### src/rtl/ascon_aead128_pkg.sv
// rtl/ascon_aead128_pkg.sv - shared state encoding and round-count defaults for the Ascon-AEAD128 sequencer
package ascon_aead128_pkg;

  localparam int ROUND_W          = 4;
  localparam int ROUNDS_A_DEFAULT = 12;
  localparam int ROUNDS_B_DEFAULT = 8;
  localparam int CNT_W_DEFAULT    = 16;

  typedef enum logic [3:0] {
    S_IDLE,
    S_INIT_LOAD,
    S_INIT_PERM,
    S_INIT_KEY,
    S_AD_WAIT,
    S_AD_PERM,
    S_DSEP,
    S_MSG_WAIT,
    S_MSG_PERM,
    S_FIN_KEY,
    S_FIN_PERM,
    S_TAG
  } ctrl_state_t;

  function automatic logic is_perm_state(input ctrl_state_t s);
    return (s == S_INIT_PERM) || (s == S_AD_PERM) || (s == S_MSG_PERM) || (s == S_FIN_PERM);
  endfunction

endpackage

### src/rtl/ascon_aead128_sat_cnt.sv
// rtl/ascon_aead128_sat_cnt.sv - clearable block counter that sticks at all-ones
module ascon_aead128_sat_cnt #(
  parameter int W = 16
) (
  input  logic         clk,
  input  logic         rst,
  input  logic         clr,
  input  logic         inc,
  output logic [W-1:0] cnt
);

  always_ff @(posedge clk) begin
    if (rst || clr) begin
      cnt <= '0;
    end else if (inc && (cnt != '1)) begin
      cnt <= cnt + W'(1);
    end
  end

endmodule

### src/rtl/ascon_aead128_ctrl.sv
// rtl/ascon_aead128_ctrl.sv - Ascon-AEAD128 operation sequencer: orders datapath strobes and permutation launches
module ascon_aead128_ctrl
  import ascon_aead128_pkg::*;
#(
  parameter int ROUNDS_A = ROUNDS_A_DEFAULT,
  parameter int ROUNDS_B = ROUNDS_B_DEFAULT,
  parameter int CNT_W    = CNT_W_DEFAULT
) (
  input  logic               clk,
  input  logic               rst,
  input  logic               start,
  input  logic               decrypt,
  input  logic               no_ad,
  input  logic               ad_valid,
  input  logic               ad_last,
  output logic               ad_ready,
  input  logic               msg_valid,
  input  logic               msg_last,
  output logic               msg_ready,
  output logic               dec_mode,
  output logic               dp_load_init,
  output logic               dp_key_xor_tail,
  output logic               dp_absorb_ad,
  output logic               dp_dsep,
  output logic               dp_absorb_msg,
  output logic               dp_key_xor_final,
  output logic               dp_tag_out,
  output logic               perm_start,
  output logic [ROUND_W-1:0] perm_rounds,
  input  logic               perm_done,
  output logic               busy,
  output logic               done,
  output logic [CNT_W-1:0]   ad_blk_cnt,
  output logic [CNT_W-1:0]   msg_blk_cnt
);

  ctrl_state_t state, nxt;
  logic        no_ad_q;
  logic        ad_last_q;
  logic        start_acc;
  logic        ad_hs;
  logic        msg_hs;
  logic        perm_entry;

  function automatic logic [ROUND_W-1:0] rounds_for(input ctrl_state_t s);
    return ((s == S_INIT_PERM) || (s == S_FIN_PERM)) ? ROUND_W'(ROUNDS_A) : ROUND_W'(ROUNDS_B);
  endfunction

  // ready is registered and only high in the wait states, so these are the handshakes
  assign start_acc     = (state == S_IDLE) && start;
  assign ad_hs         = ad_ready && ad_valid;
  assign msg_hs        = msg_ready && msg_valid;
  assign dp_absorb_ad  = ad_hs;
  assign dp_absorb_msg = msg_hs;
  assign perm_entry    = is_perm_state(nxt) && (nxt != state);

  always_comb begin
    nxt = state;
    unique case (state)
      S_IDLE:      if (start_acc) nxt = S_INIT_LOAD;
      S_INIT_LOAD: nxt = S_INIT_PERM;
      S_INIT_PERM: if (perm_done) nxt = S_INIT_KEY;
      S_INIT_KEY:  nxt = no_ad_q ? S_DSEP : S_AD_WAIT;
      S_AD_WAIT:   if (ad_hs) nxt = S_AD_PERM;
      S_AD_PERM:   if (perm_done) nxt = ad_last_q ? S_DSEP : S_AD_WAIT;
      S_DSEP:      nxt = S_MSG_WAIT;
      // the final message block goes straight to finalization without p^b
      S_MSG_WAIT:  if (msg_hs) nxt = msg_last ? S_FIN_KEY : S_MSG_PERM;
      S_MSG_PERM:  if (perm_done) nxt = S_MSG_WAIT;
      S_FIN_KEY:   nxt = S_FIN_PERM;
      S_FIN_PERM:  if (perm_done) nxt = S_TAG;
      S_TAG:       nxt = S_IDLE;
      default:     nxt = S_IDLE;
    endcase
  end

  // outputs are registered from the next state so they line up with the state they describe
  always_ff @(posedge clk) begin
    if (rst) begin
      state            <= S_IDLE;
      no_ad_q          <= 1'b0;
      ad_last_q        <= 1'b0;
      dec_mode         <= 1'b0;
      ad_ready         <= 1'b0;
      msg_ready        <= 1'b0;
      dp_load_init     <= 1'b0;
      dp_key_xor_tail  <= 1'b0;
      dp_dsep          <= 1'b0;
      dp_key_xor_final <= 1'b0;
      dp_tag_out       <= 1'b0;
      done             <= 1'b0;
      perm_start       <= 1'b0;
      perm_rounds      <= '0;
      busy             <= 1'b0;
    end else begin
      state            <= nxt;
      ad_ready         <= (nxt == S_AD_WAIT);
      msg_ready        <= (nxt == S_MSG_WAIT);
      dp_load_init     <= (nxt == S_INIT_LOAD);
      dp_key_xor_tail  <= (nxt == S_INIT_KEY);
      dp_dsep          <= (nxt == S_DSEP);
      dp_key_xor_final <= (nxt == S_FIN_KEY);
      dp_tag_out       <= (nxt == S_TAG);
      done             <= (nxt == S_TAG);
      busy             <= (nxt != S_IDLE);
      perm_start       <= perm_entry;
      perm_rounds      <= perm_entry ? rounds_for(nxt) : '0;
      if (start_acc) begin
        dec_mode <= decrypt;
        no_ad_q  <= no_ad;
      end
      if (ad_hs) begin
        ad_last_q <= ad_last;
      end
    end
  end

  ascon_aead128_sat_cnt #(.W(CNT_W)) u_ad_cnt (
    .clk (clk),
    .rst (rst),
    .clr (start_acc),
    .inc (ad_hs),
    .cnt (ad_blk_cnt)
  );

  ascon_aead128_sat_cnt #(.W(CNT_W)) u_msg_cnt (
    .clk (clk),
    .rst (rst),
    .clr (start_acc),
    .inc (msg_hs),
    .cnt (msg_blk_cnt)
  );

endmodule

### config.mk
export PLATFORM = ihp-sg13g2
export DESIGN_NAME = ascon_aead128_ctrl
export DESIGN_NICKNAME = d
export VERILOG_FILES = /design/src/rtl/ascon_aead128_pkg.sv /design/src/rtl/ascon_aead128_sat_cnt.sv /design/src/rtl/ascon_aead128_ctrl.sv
export SDC_FILE = /design/constraint.sdc
export NUM_CORES = 1
export LEC_CHECK = 0
export ABC_CLOCK_PERIOD_IN_PS = 2700
export BUFFER_PORTS_ARGS = -buffer_cell sg13g2_buf_2
export CORE_MARGIN = 24
export CORE_UTILIZATION = 30
export CTS_BUF_LIST = sg13g2_buf_8
export CTS_CLUSTER_SIZE = 7
export DETAILED_ROUTE_END_ITERATION = 8
export PLACE_DENSITY_LB_ADDON = 0.25
export RECOVER_POWER = 25
export SKIP_CTS_REPAIR_TIMING = 1
export SYNTH_ARGS = -nofsm -noshare
export SYNTH_HDL_FRONTEND = slang
export SYNTH_SLANG_ARGS = --single-unit
export TNS_END_PERCENT = 5
### constraint.sdc
create_clock -name clk -period 2.7 [get_ports clk]
set_input_delay 0.27 -clock clk [delete_from_list [all_inputs] [get_ports clk]]
set_output_delay 0.27 -clock clk [all_outputs]
set_load 0.05 [all_outputs]
==> impl_metrics.tcl, run 1 <==
set metrics [dict create \
    switching_share 0.173 \
    die-area_um2 30300 \
    cp.arrival_ns 1.61 \
    rsz0062_at_grt "false" \
    p_comb_frac 0.072 \
    layout_common_cells "dfrbpq_1, tiehi, buf_1" \
    worstHoldStart "rst" \
    slew-limit-headroom 0.838 \
    h-tree-depth 3 \
    wl_per_cell_um 22.8 \
    nWellTaps 0 \
    yosysUniqueCellTypes 32 \
    intPower_mw 1.31 \
    vias_per_cell 5.32 \
    fillers 998 \
    timing.final.crit_share 0.578 \
    clkPwrFrac 0.280 \
    wl_metal4_um 86 \
    clock_skew_ns 0.00692 \
    p_sw_mw 0.275 \
    multiInputGateArea_um2 2080 \
    die_h_um 174 \
    antenna_cells 0 \
    drt_iter0_drc 110 \
    die_width_um 174 \
    syn_inst 284 \
    worstRegToRegCells 7 \
    cp-start-kind "flop" \
    clock_latency_ns 0.18 \
    synthFlopType "dfrbpq_1" \
    required_ns 2.75 \
    clk_pin_slew_ns 0.03 \
    gp_congestion 0.519 \
    areaGrowthSynthToFinish_pct 21.8 \
    fin_cells 404 \
    hold_path.class "in -> reg" \
    max_freq_ghz 0.641 \
    dr.pass1.iters 4 \
    power_frac_seq 0.648 \
    synthesis.area_um2 4770 \
    dp.cells 389 \
    ys_seq_area_frac 0.514 \
    clock_path_buffers 2 \
    p_leak_nw 602 \
    drc 0 \
    setup_viol 0 \
    metal2_length_mm 4.81 \
    reg2reg_slack_ns 1.14 \
    cts_inserted_buffers 9 \
    nets 410 \
    worst_pin_slew_ns 0.405 \
    antenna_found_initial 0 \
    routed_wl_mm 9.20 \
    cts_root_buf "buf_8" \
    grt_pass1_wl_mm 14.8 \
    period_minus_slack_ns 1.56 \
    clock-sinks 50 \
    grt_overflow 0 \
    power_density_nw_per_um2 273 \
    cts_tree "built" \
    min_delay_worst_endpoint "dec_mode$_SDFFE_PP0P_" \
    grt.total_usage 0.0429 \
    cp_max_fo 8 \
    critical_path_class "reg -> reg" \
    ys_seq_elements 50 \
    grt_pass1_vias 2240 \
    core_um2 15200 \
    boundaryPins 59 \
    floorplan.initialDensity 0.314 \
    ant_nets 0 \
    drv_fanout 0 \
    vias 2148 \
    worstReg2RegEnd "u_msg_cnt.cnt[1]$_SDFFE_PP0P_" \
    dp_hpwl_mm 7.34 \
    io_buffers 56 \
    min_delay_path_depth 2 \
    vdd_drop_max_mv 2.67 \
    grt_max_degree 9 \
    avgSynthCellArea_um2 16.8 \
    metal3_length_mm 4.31 \
    layout-drive-gt1-share 0.119 \
    finalHoldViolations 0 \
    rows 32 \
    cap_violations 0 \
    r2r-start "u_msg_cnt.cnt[3]$_SDFFE_PP0P_" \
    end_kind "flop" \
    finalMaxSlewViolations 0 \
    fin_tns_setup_ns 0 \
    regArea_um2 2450 \
    ys_warn_count 1 \
    status "finished, final reports clean" \
]
-- through the flow --
step | hold slack [ns] | instance area, µm² | setup WS (ns) | power, mW | utilization
after detailed placement | 0.301 | 5610 | 1.11 | 1.15 | 0.369
after floorplan | 0.276 | 5130 | 1.24 | 1.12 | -
after global routing | 0.236 | 5810 | 0.929 | 1.65 | 0.382
after CTS | 0.229 | 5850 | 1.09 | 1.60 | 0.385
after global placement | 0.303 | 5610 | 1.13 | 1.15 | 0.369
final | 0.237 | 5810 | 1.14 | 1.59 | 0.382
-- power by group through the flow --
| stage | clock network, mW | registers [mW] | logic, mW |
|---|---|---|---|
| after floorplan | 0 | 1.05 | 0.0714 |
| after CTS | 0.460 | 1.03 | 0.117 |
| after global routing | 0.491 | 1.03 | 0.130 |
| after detailed placement | 0 | 1.04 | 0.116 |
| final | 0.444 | 1.03 | 0.114 |
| after global placement | 0 | 1.04 | 0.117 |
-- worst max path at each step --
stage                                          endpoint  depth (start not counted)                           from  slack [ns]
final                     u_msg_cnt.cnt[1]$_SDFFE_PP0P_                          7  u_msg_cnt.cnt[3]$_SDFFE_PP0P_        1.14
after global routing      u_msg_cnt.cnt[1]$_SDFFE_PP0P_                          7  u_msg_cnt.cnt[3]$_SDFFE_PP0P_        0.93
after detailed placement  u_msg_cnt.cnt[1]$_SDFFE_PP0P_                          7  u_msg_cnt.cnt[3]$_SDFFE_PP0P_        1.11
after floorplan           u_ad_cnt.cnt[11]$_SDFFE_PP0P_                          7   u_ad_cnt.cnt[1]$_SDFFE_PP0P_        1.24
after global placement    u_msg_cnt.cnt[3]$_SDFFE_PP0P_                          7  u_msg_cnt.cnt[2]$_SDFFE_PP0P_        1.13
after CTS                 u_msg_cnt.cnt[1]$_SDFFE_PP0P_                          7  u_msg_cnt.cnt[3]$_SDFFE_PP0P_        1.09
-- cells in the mapped netlist (all sizes together), types with 2 or more instances --
master / n / area (µm²)
and4: 7 / 102
xor2: 11 / 160
o21ai: 5 / 45.4
xnor2: 15 / 218
nand2: 19 / 138
dfrbpq: 50 / 2450
inv: 15 / 81.6
mux2: 4 / 72.6
a21oi: 14 / 132
nor2b: 7 / 63.5
buf: 16 / 142
and2: 7 / 65.3
nand2b: 9 / 81.6
nor3: 14 / 149
nand4: 10 / 109
nor2: 38 / 276
and3: 3 / 38.1
nor4: 12 / 152
nand3: 13 / 118
a21o: 5 / 63.5
a221oi: 4 / 58.1
or2: 2 / 18.1
-- final cells by class --
cell class                      instances  share of cell area
Clock buffer                            9              0.0365
Clock inverter                          6             0.00562
Timing Repair Buffer                   71              0.0987
Inverter                               15              0.0141
Tie cell                               52              0.0650
Sequential cell                        50               0.422
Multi-Input combinational cell        201               0.359
-- critical path, cell delays in order, from the launching register on --
cell,delay (ns)
dfrbpq_1,0.23
and3_1,0.17
nand4_1,0.37
nor3_2,0.23
buf_1,0.20
nor3_1,0.08
xnor2_1,0.10
nor2_1,0.06
-- per-layer routing --
metal   track usage  up-vias  part of all wire
Metal5            0        -                 0
Metal4            0        0            0.0094
Metal3       0.0724       26              0.47
Metal2        0.102      932              0.52
Metal1            -     1190                 -
-- sequential cells by signal (all words and copies together) (netlist names), 2 cells and up --
register       count
u_ad_cnt.cnt      16
u_msg_cnt.cnt     16
state              4
perm_rounds        2
-- kinds of logic after synthesis --
group | Yosys count | share of synthesized area
simple gates | 142 | 0.277
compound gates | 29 | 0.0650
other cells | 2 | 0.00304
xor+xnor | 26 | 0.0791
flops | 50 | 0.514
mux | 4 | 0.0152
buf+inv | 31 | 0.0468
Note: power is estimated with default switching activity, not from simulation.
==> inputs of run 2 (changes only) <==
Settings changed: ABC_CLOCK_PERIOD_IN_PS 2700 to 1300.
Clock period 2.7 ns to 1.3 ns, I/O delays scaled along.
==> run 2 against run 1 <==
Effect of this change: global-route usage is essentially flat; non-clock buffer count grew 28; clock power grew 110%; critical path type unchanged; the run now ends with setup timing unresolved; wire length grew 3.0%; flip-flop and latch count is the same; sequential share of layout area shrank 1.9 points.
==> impl_metrics.tcl, run 2 (synthesis results as in run 1) <==
set metrics [dict create \
    p_sw_mw 0.594 \
    max_freq_ghz 0.761 \
    vias 2240 \
    r2r-start "state[1]$_SDFF_PP0_" \
    drv_fanout 0 \
    finalMaxSlewViolations 0 \
    gp_congestion 0.510 \
    power_frac_seq 0.638 \
    layout_commonest_cell "buf_1" \
    core_um2 15200 \
    slew-limit-headroom 0.907 \
    drc 0 \
    dp_hpwl_mm 7.52 \
    end_kind "flop" \
    top_regs "u_ad_cnt.cnt (16), u_msg_cnt.cnt (16), state (4)" \
    clock_path_buffers 2 \
    clk_pin_slew_ns 0.03 \
    switching_share 0.177 \
    nWellTaps 0 \
    cap_violations 0 \
    crit_path_top_delay_cell "a221oi_1" \
    setup_viol 1 \
    min_delay_path_depth 3 \
    antenna_found_initial 0 \
    boundaryPins 59 \
    path_cells "buf_8 > nand2b_1 > o21ai_1 > a221oi_1 > and2_2 > nand3_1 > buf_1 > a221oi_1" \
    timing.final.crit_share 1.01 \
    post_dp_cell_area_um2 5810 \
    layout-drive-gt1-share 0.194 \
    status "finished, violations left" \
    die_h_um 174 \
    whs_ns 0.133 \
    vdd_drop_max_mv 11.7 \
    drt_iter0_drc 95 \
    violations "setup timing" \
    worstHoldStart "ad_last" \
    cpMostUsedCell "a221oi_1" \
    wl_per_cell_um 21.9 \
    intPower_mw 2.76 \
    p_leak_nw 581 \
    die-area_um2 30300 \
    clock_latency_ns 0.18 \
    worst_slack_ns -0.0139 \
    die_width_um 174 \
    io_buffers 56 \
    cp-start-kind "flop" \
    areaGrowthSynthToFinish_pct 28.8 \
    dr.pass1.iters 4 \
    p_comb_frac 0.085 \
    power_density_nw_per_um2 546 \
    worstReg2RegEnd "perm_start$_SDFF_PP0_" \
    cts_tree "built" \
    rows 32 \
    fillers 1004 \
    cp.arrival_ns 1.35 \
    worst_pin_slew_ns 0.232 \
    grt_overflow 0 \
    grt_pass1_vias 2255 \
    reg2reg_slack_ns -0.01 \
    clkPwrFrac 0.277 \
    rsz0062_at_grt "true" \
    layout_common_cells "buf_1, tiehi, buf_2" \
    finalHoldViolations 0 \
    h-tree-depth 3 \
    ant_nets 0 \
    design_area_um2 6150 \
    worstRegToRegCells 8 \
    cts_root_buf "buf_8" \
    grt.total_usage 0.0428 \
    required_ns 1.34 \
    nets 438 \
    cpPeakStageDelay_ns 0.23 \
    cts_inserted_buffers 9 \
    grt_max_degree 9 \
    hold_path.class "in -> reg" \
    vias_per_cell 5.17 \
    critical_path_class "reg -> reg" \
    clock-sinks 50 \
    floorplan.initialDensity 0.314 \
    period_minus_slack_ns 1.31 \
    cp_max_fo 6 \
    min_delay_worst_endpoint "ad_last_q$_SDFFE_PP0P_" \
    clock_skew_ns 0.00395 \
    critPathLaunch "state[1]$_SDFF_PP0_" \
    grt_pass1_wl_mm 14.6 \
    routed_wl_mm 9.47 \
    antenna_cells 0 \
]
[run 2: cell count changes in the layout (fill, tap and decap cells not counted), sizes merged]
cell | previous run | this run
inv | 21 | 22
buf | 80 | 108
[run 2: worst max-delay path by stage]
stage | end | slack, ns | cells past startpoint
after CTS | perm_rounds[3]$_SDFF_PP0_ | -0.02 | 7
after global routing | perm_start$_SDFF_PP0_ | -0.07 | 8
after floorplan | u_ad_cnt.cnt[11]$_SDFFE_PP0P_ | -0.04 | 7
after global placement | perm_rounds[3]$_SDFF_PP0_ | 0.02 | 7
final | perm_start$_SDFF_PP0_ | -0.01 | 8
after detailed placement | perm_rounds[3]$_SDFF_PP0_ | -0.01 | 7
[run 2: critical path: cells and delay by family, from the launching register on]
kind | cells | cell delay [ns]
AND/OR/NAND/NOR | 3 | 0.36
buffers and inverters | 2 | 0.19
AO/OA/AOI/OAI | 3 | 0.41
flip-flops | 1 | 0.21
[run 2: layout make-up]
class	instances	area (µm²)	area share
Inverter	15	81.6	0.0133
Multi-Input combinational cell	201	2110	0.344
Clock inverter	7	38.1	0.00620
Timing Repair Buffer	99	849	0.138
Sequential cell	50	2470	0.402
Tie cell	52	377	0.0614
Clock buffer	9	212	0.0345
[run 2: layer usage]
metal / wire length (µm) / GRT usage / share of wire
Metal2: 5040 / 0.108 / 0.53
Metal3: 4290 / 0.0677 / 0.45
Metal4: 141 / 0 / 0.015
Metal5: 0 / 0 / 0
[run 2: power by group through the flow]
stage / sequential (mW) / combinational, mW / clock, mW
6_report: 2.14 / 0.285 / 0.931
3_3_place_gp: 2.16 / 0.261 / 0
3_5_place_dp: 2.16 / 0.262 / 0
2_1_floorplan: 2.18 / 0.148 / 0
4_1_cts: 2.13 / 0.262 / 0.976
5_1_grt: 2.14 / 0.315 / 1.04
[run 2: per-stage QoR]
stage	util	power [mW]	instances	setup slack, ns	TNS (ns)
after detailed placement	0.382	2.42	410	-0.00993	-0.00993
after global routing	0.404	3.49	433	-0.0705	-0.298
after global placement	0.382	2.42	410	0.0167	0
after CTS	0.398	3.37	426	-0.0223	-0.0223
final	0.404	3.35	433	-0.0139	-0.0139
after floorplan	-	2.33	334	-0.0383	-0.137
==> inputs of run 3 (changes only) <==
Settings changed: MAX_ROUTING_LAYER set to Metal4.
==> run 3 against run 2 <==
Effect of this change: register-to-register slack barely moved; cell area did not move; critical path type unchanged; critical endpoint unchanged; sequential share of layout area did not move; the run still ends with setup timing unresolved.
==> impl_metrics.tcl, run 3 (synthesis results as in run 1) <==
set metrics [dict create \
    hold_path.class "in -> reg" \
    worst_pin_slew_ns 0.230 \
    worstRegToRegCells 8 \
    h-tree-depth 3 \
    grt_max_degree 9 \
    required_ns 1.33 \
    cts_inserted_buffers 9 \
    cp-start-kind "flop" \
    critPathLaunch "state[1]$_SDFF_PP0_" \
    core_um2 15200 \
    grt.total_usage 0.0594 \
    power_density_nw_per_um2 546 \
    final_util 0.404 \
    regArea_um2 2470 \
    end_kind "flop" \
    critical-path-top-delay-family "compound AO/OA/AOI/OAI gates" \
    fin_cells 433 \
    post-place-ws_ns -0.00993 \
    die-area_um2 30300 \
    top_regs "u_ad_cnt.cnt (16), u_msg_cnt.cnt (16), state (4)" \
    rsz0062_at_grt "true" \
    crit_cells 8 \
    layout-drive-gt1-share 0.194 \
    cpPeakStageDelay_ns 0.23 \
    vias 2237 \
    cap_violations 0 \
    multiInputGateArea_um2 2110 \
    period_minus_slack_ns 1.30 \
    timing.final.crit_share 1.00 \
    nets 438 \
    rows 32 \
    die_h_um 174 \
    gp_congestion 0.630 \
    cts_root_buf "buf_8" \
    path_cells "buf_8 > nand2b_1 > o21ai_1 > a221oi_1 > and2_2 > nand3_1 > buf_1 > a221oi_1" \
    dp.cells 410 \
    worstHoldStart "ad_last" \
    whs_ns 0.134 \
    critical_path_class "reg -> reg" \
    boundaryPins 59 \
    clock_skew_ns 0.00434 \
    wl_per_cell_um 21.9 \
    clock-sinks 50 \
    antenna_found_initial 0 \
    dr.pass1.iters 4 \
    clock_latency_ns 0.18 \
    nWellTaps 0 \
    status "finished, violations left" \
    p_leak_nw 581 \
    slew-limit-headroom 0.908 \
    layout_commonest_cell "buf_1" \
    setup_viol 1 \
    antenna_cells 0 \
    ant_nets 0 \
    finalHoldViolations 0 \
    violations "setup timing" \
    vias_per_cell 5.17 \
    r2r-start "state[1]$_SDFF_PP0_" \
    drv_fanout 0 \
    cpMostUsedCell "a221oi_1" \
    grt_pass1_wl_mm 14.7 \
    cp.arrival_ns 1.34 \
    grt_pass1_vias 2256 \
    clock_path_buffers 2 \
    drc 0 \
    finalMaxSlewViolations 0 \
    io_buffers 56 \
    routed_wl_mm 9.47 \
    max_freq_ghz 0.769 \
    vdd_drop_max_mv 11.6 \
    layout_common_cells "buf_1, tiehi, buf_2" \
    die_width_um 174 \
    fillers 1004 \
    dp_hpwl_mm 7.52 \
    clk_pin_slew_ns 0.03 \
    cts_tree "built" \
    cp_max_fo 6 \
    min_delay_path_depth 3 \
    worst_slack_ns -0.000617 \
    floorplan.initialDensity 0.314 \
    drt_iter0_drc 118 \
    crit_path_top_delay_cell "a221oi_1" \
    areaGrowthSynthToFinish_pct 28.8 \
    crit_buf_inv 2 \
    grt_overflow 0 \
]
[run 3: cell counts in the layout (fill, tap and decap cells not counted)]
Identical to the previous run, type by type.
[run 3: where the power goes]
| part | switching, mW | internal, mW | total (mW) |
|---|---|---|---|
| clock | 0.406 | 0.526 | 0.933 |
| combinational | 0.175 | 0.109 | 0.284 |
| sequential | 0.0132 | 2.13 | 2.14 |
[run 3: stage by stage]
stage | instance area [µm²] | total power [mW] | setup TNS [ns]
final | 6150 | 3.36 | -0.000617
after global routing | 6150 | 3.49 | -0.296
after CTS | 6060 | 3.37 | -0.0223
after detailed placement | 5810 | 2.42 | -0.00993
after global placement | 5810 | 2.42 | 0
after floorplan | 5150 | 2.33 | -0.137
[run 3: final cells by class]
cell class,count,share of cell area
clock inverters,7,0.00620
flip-flops and latches,50,0.402
clock buffers,9,0.0345
repair buffers,99,0.138
inverters,15,0.0133
tie cells,52,0.0614
multi-input cells,201,0.344
[run 3: metal layers]
metal	routed length [µm]	vias up	global-route usage
Metal5	0	-	-
Metal4	141	0	0
Metal3	4290	34	0.0674
Metal2	5040	951	0.109
Metal1	-	1252	-
[run 3: final timing paths]
| check | to | slack, ns |
|---|---|---|
| max | perm_start$_SDFF_PP0_ | -0.0006 |
| min reg2reg | ad_last_q$_SDFFE_PP0P_ | 0.31 |
| min | ad_last_q$_SDFFE_PP0P_ | 0.13 |
| max reg2reg | perm_start$_SDFF_PP0_ | -0.0006 |
[run 3: worst min-delay path, delay by kind of cell]
kind	cells	cell delay [ns]
buffers and inverters	1	0.06
AOI/OAI and AO/OA	1	0.05
and+or+nand+nor	1	0.04
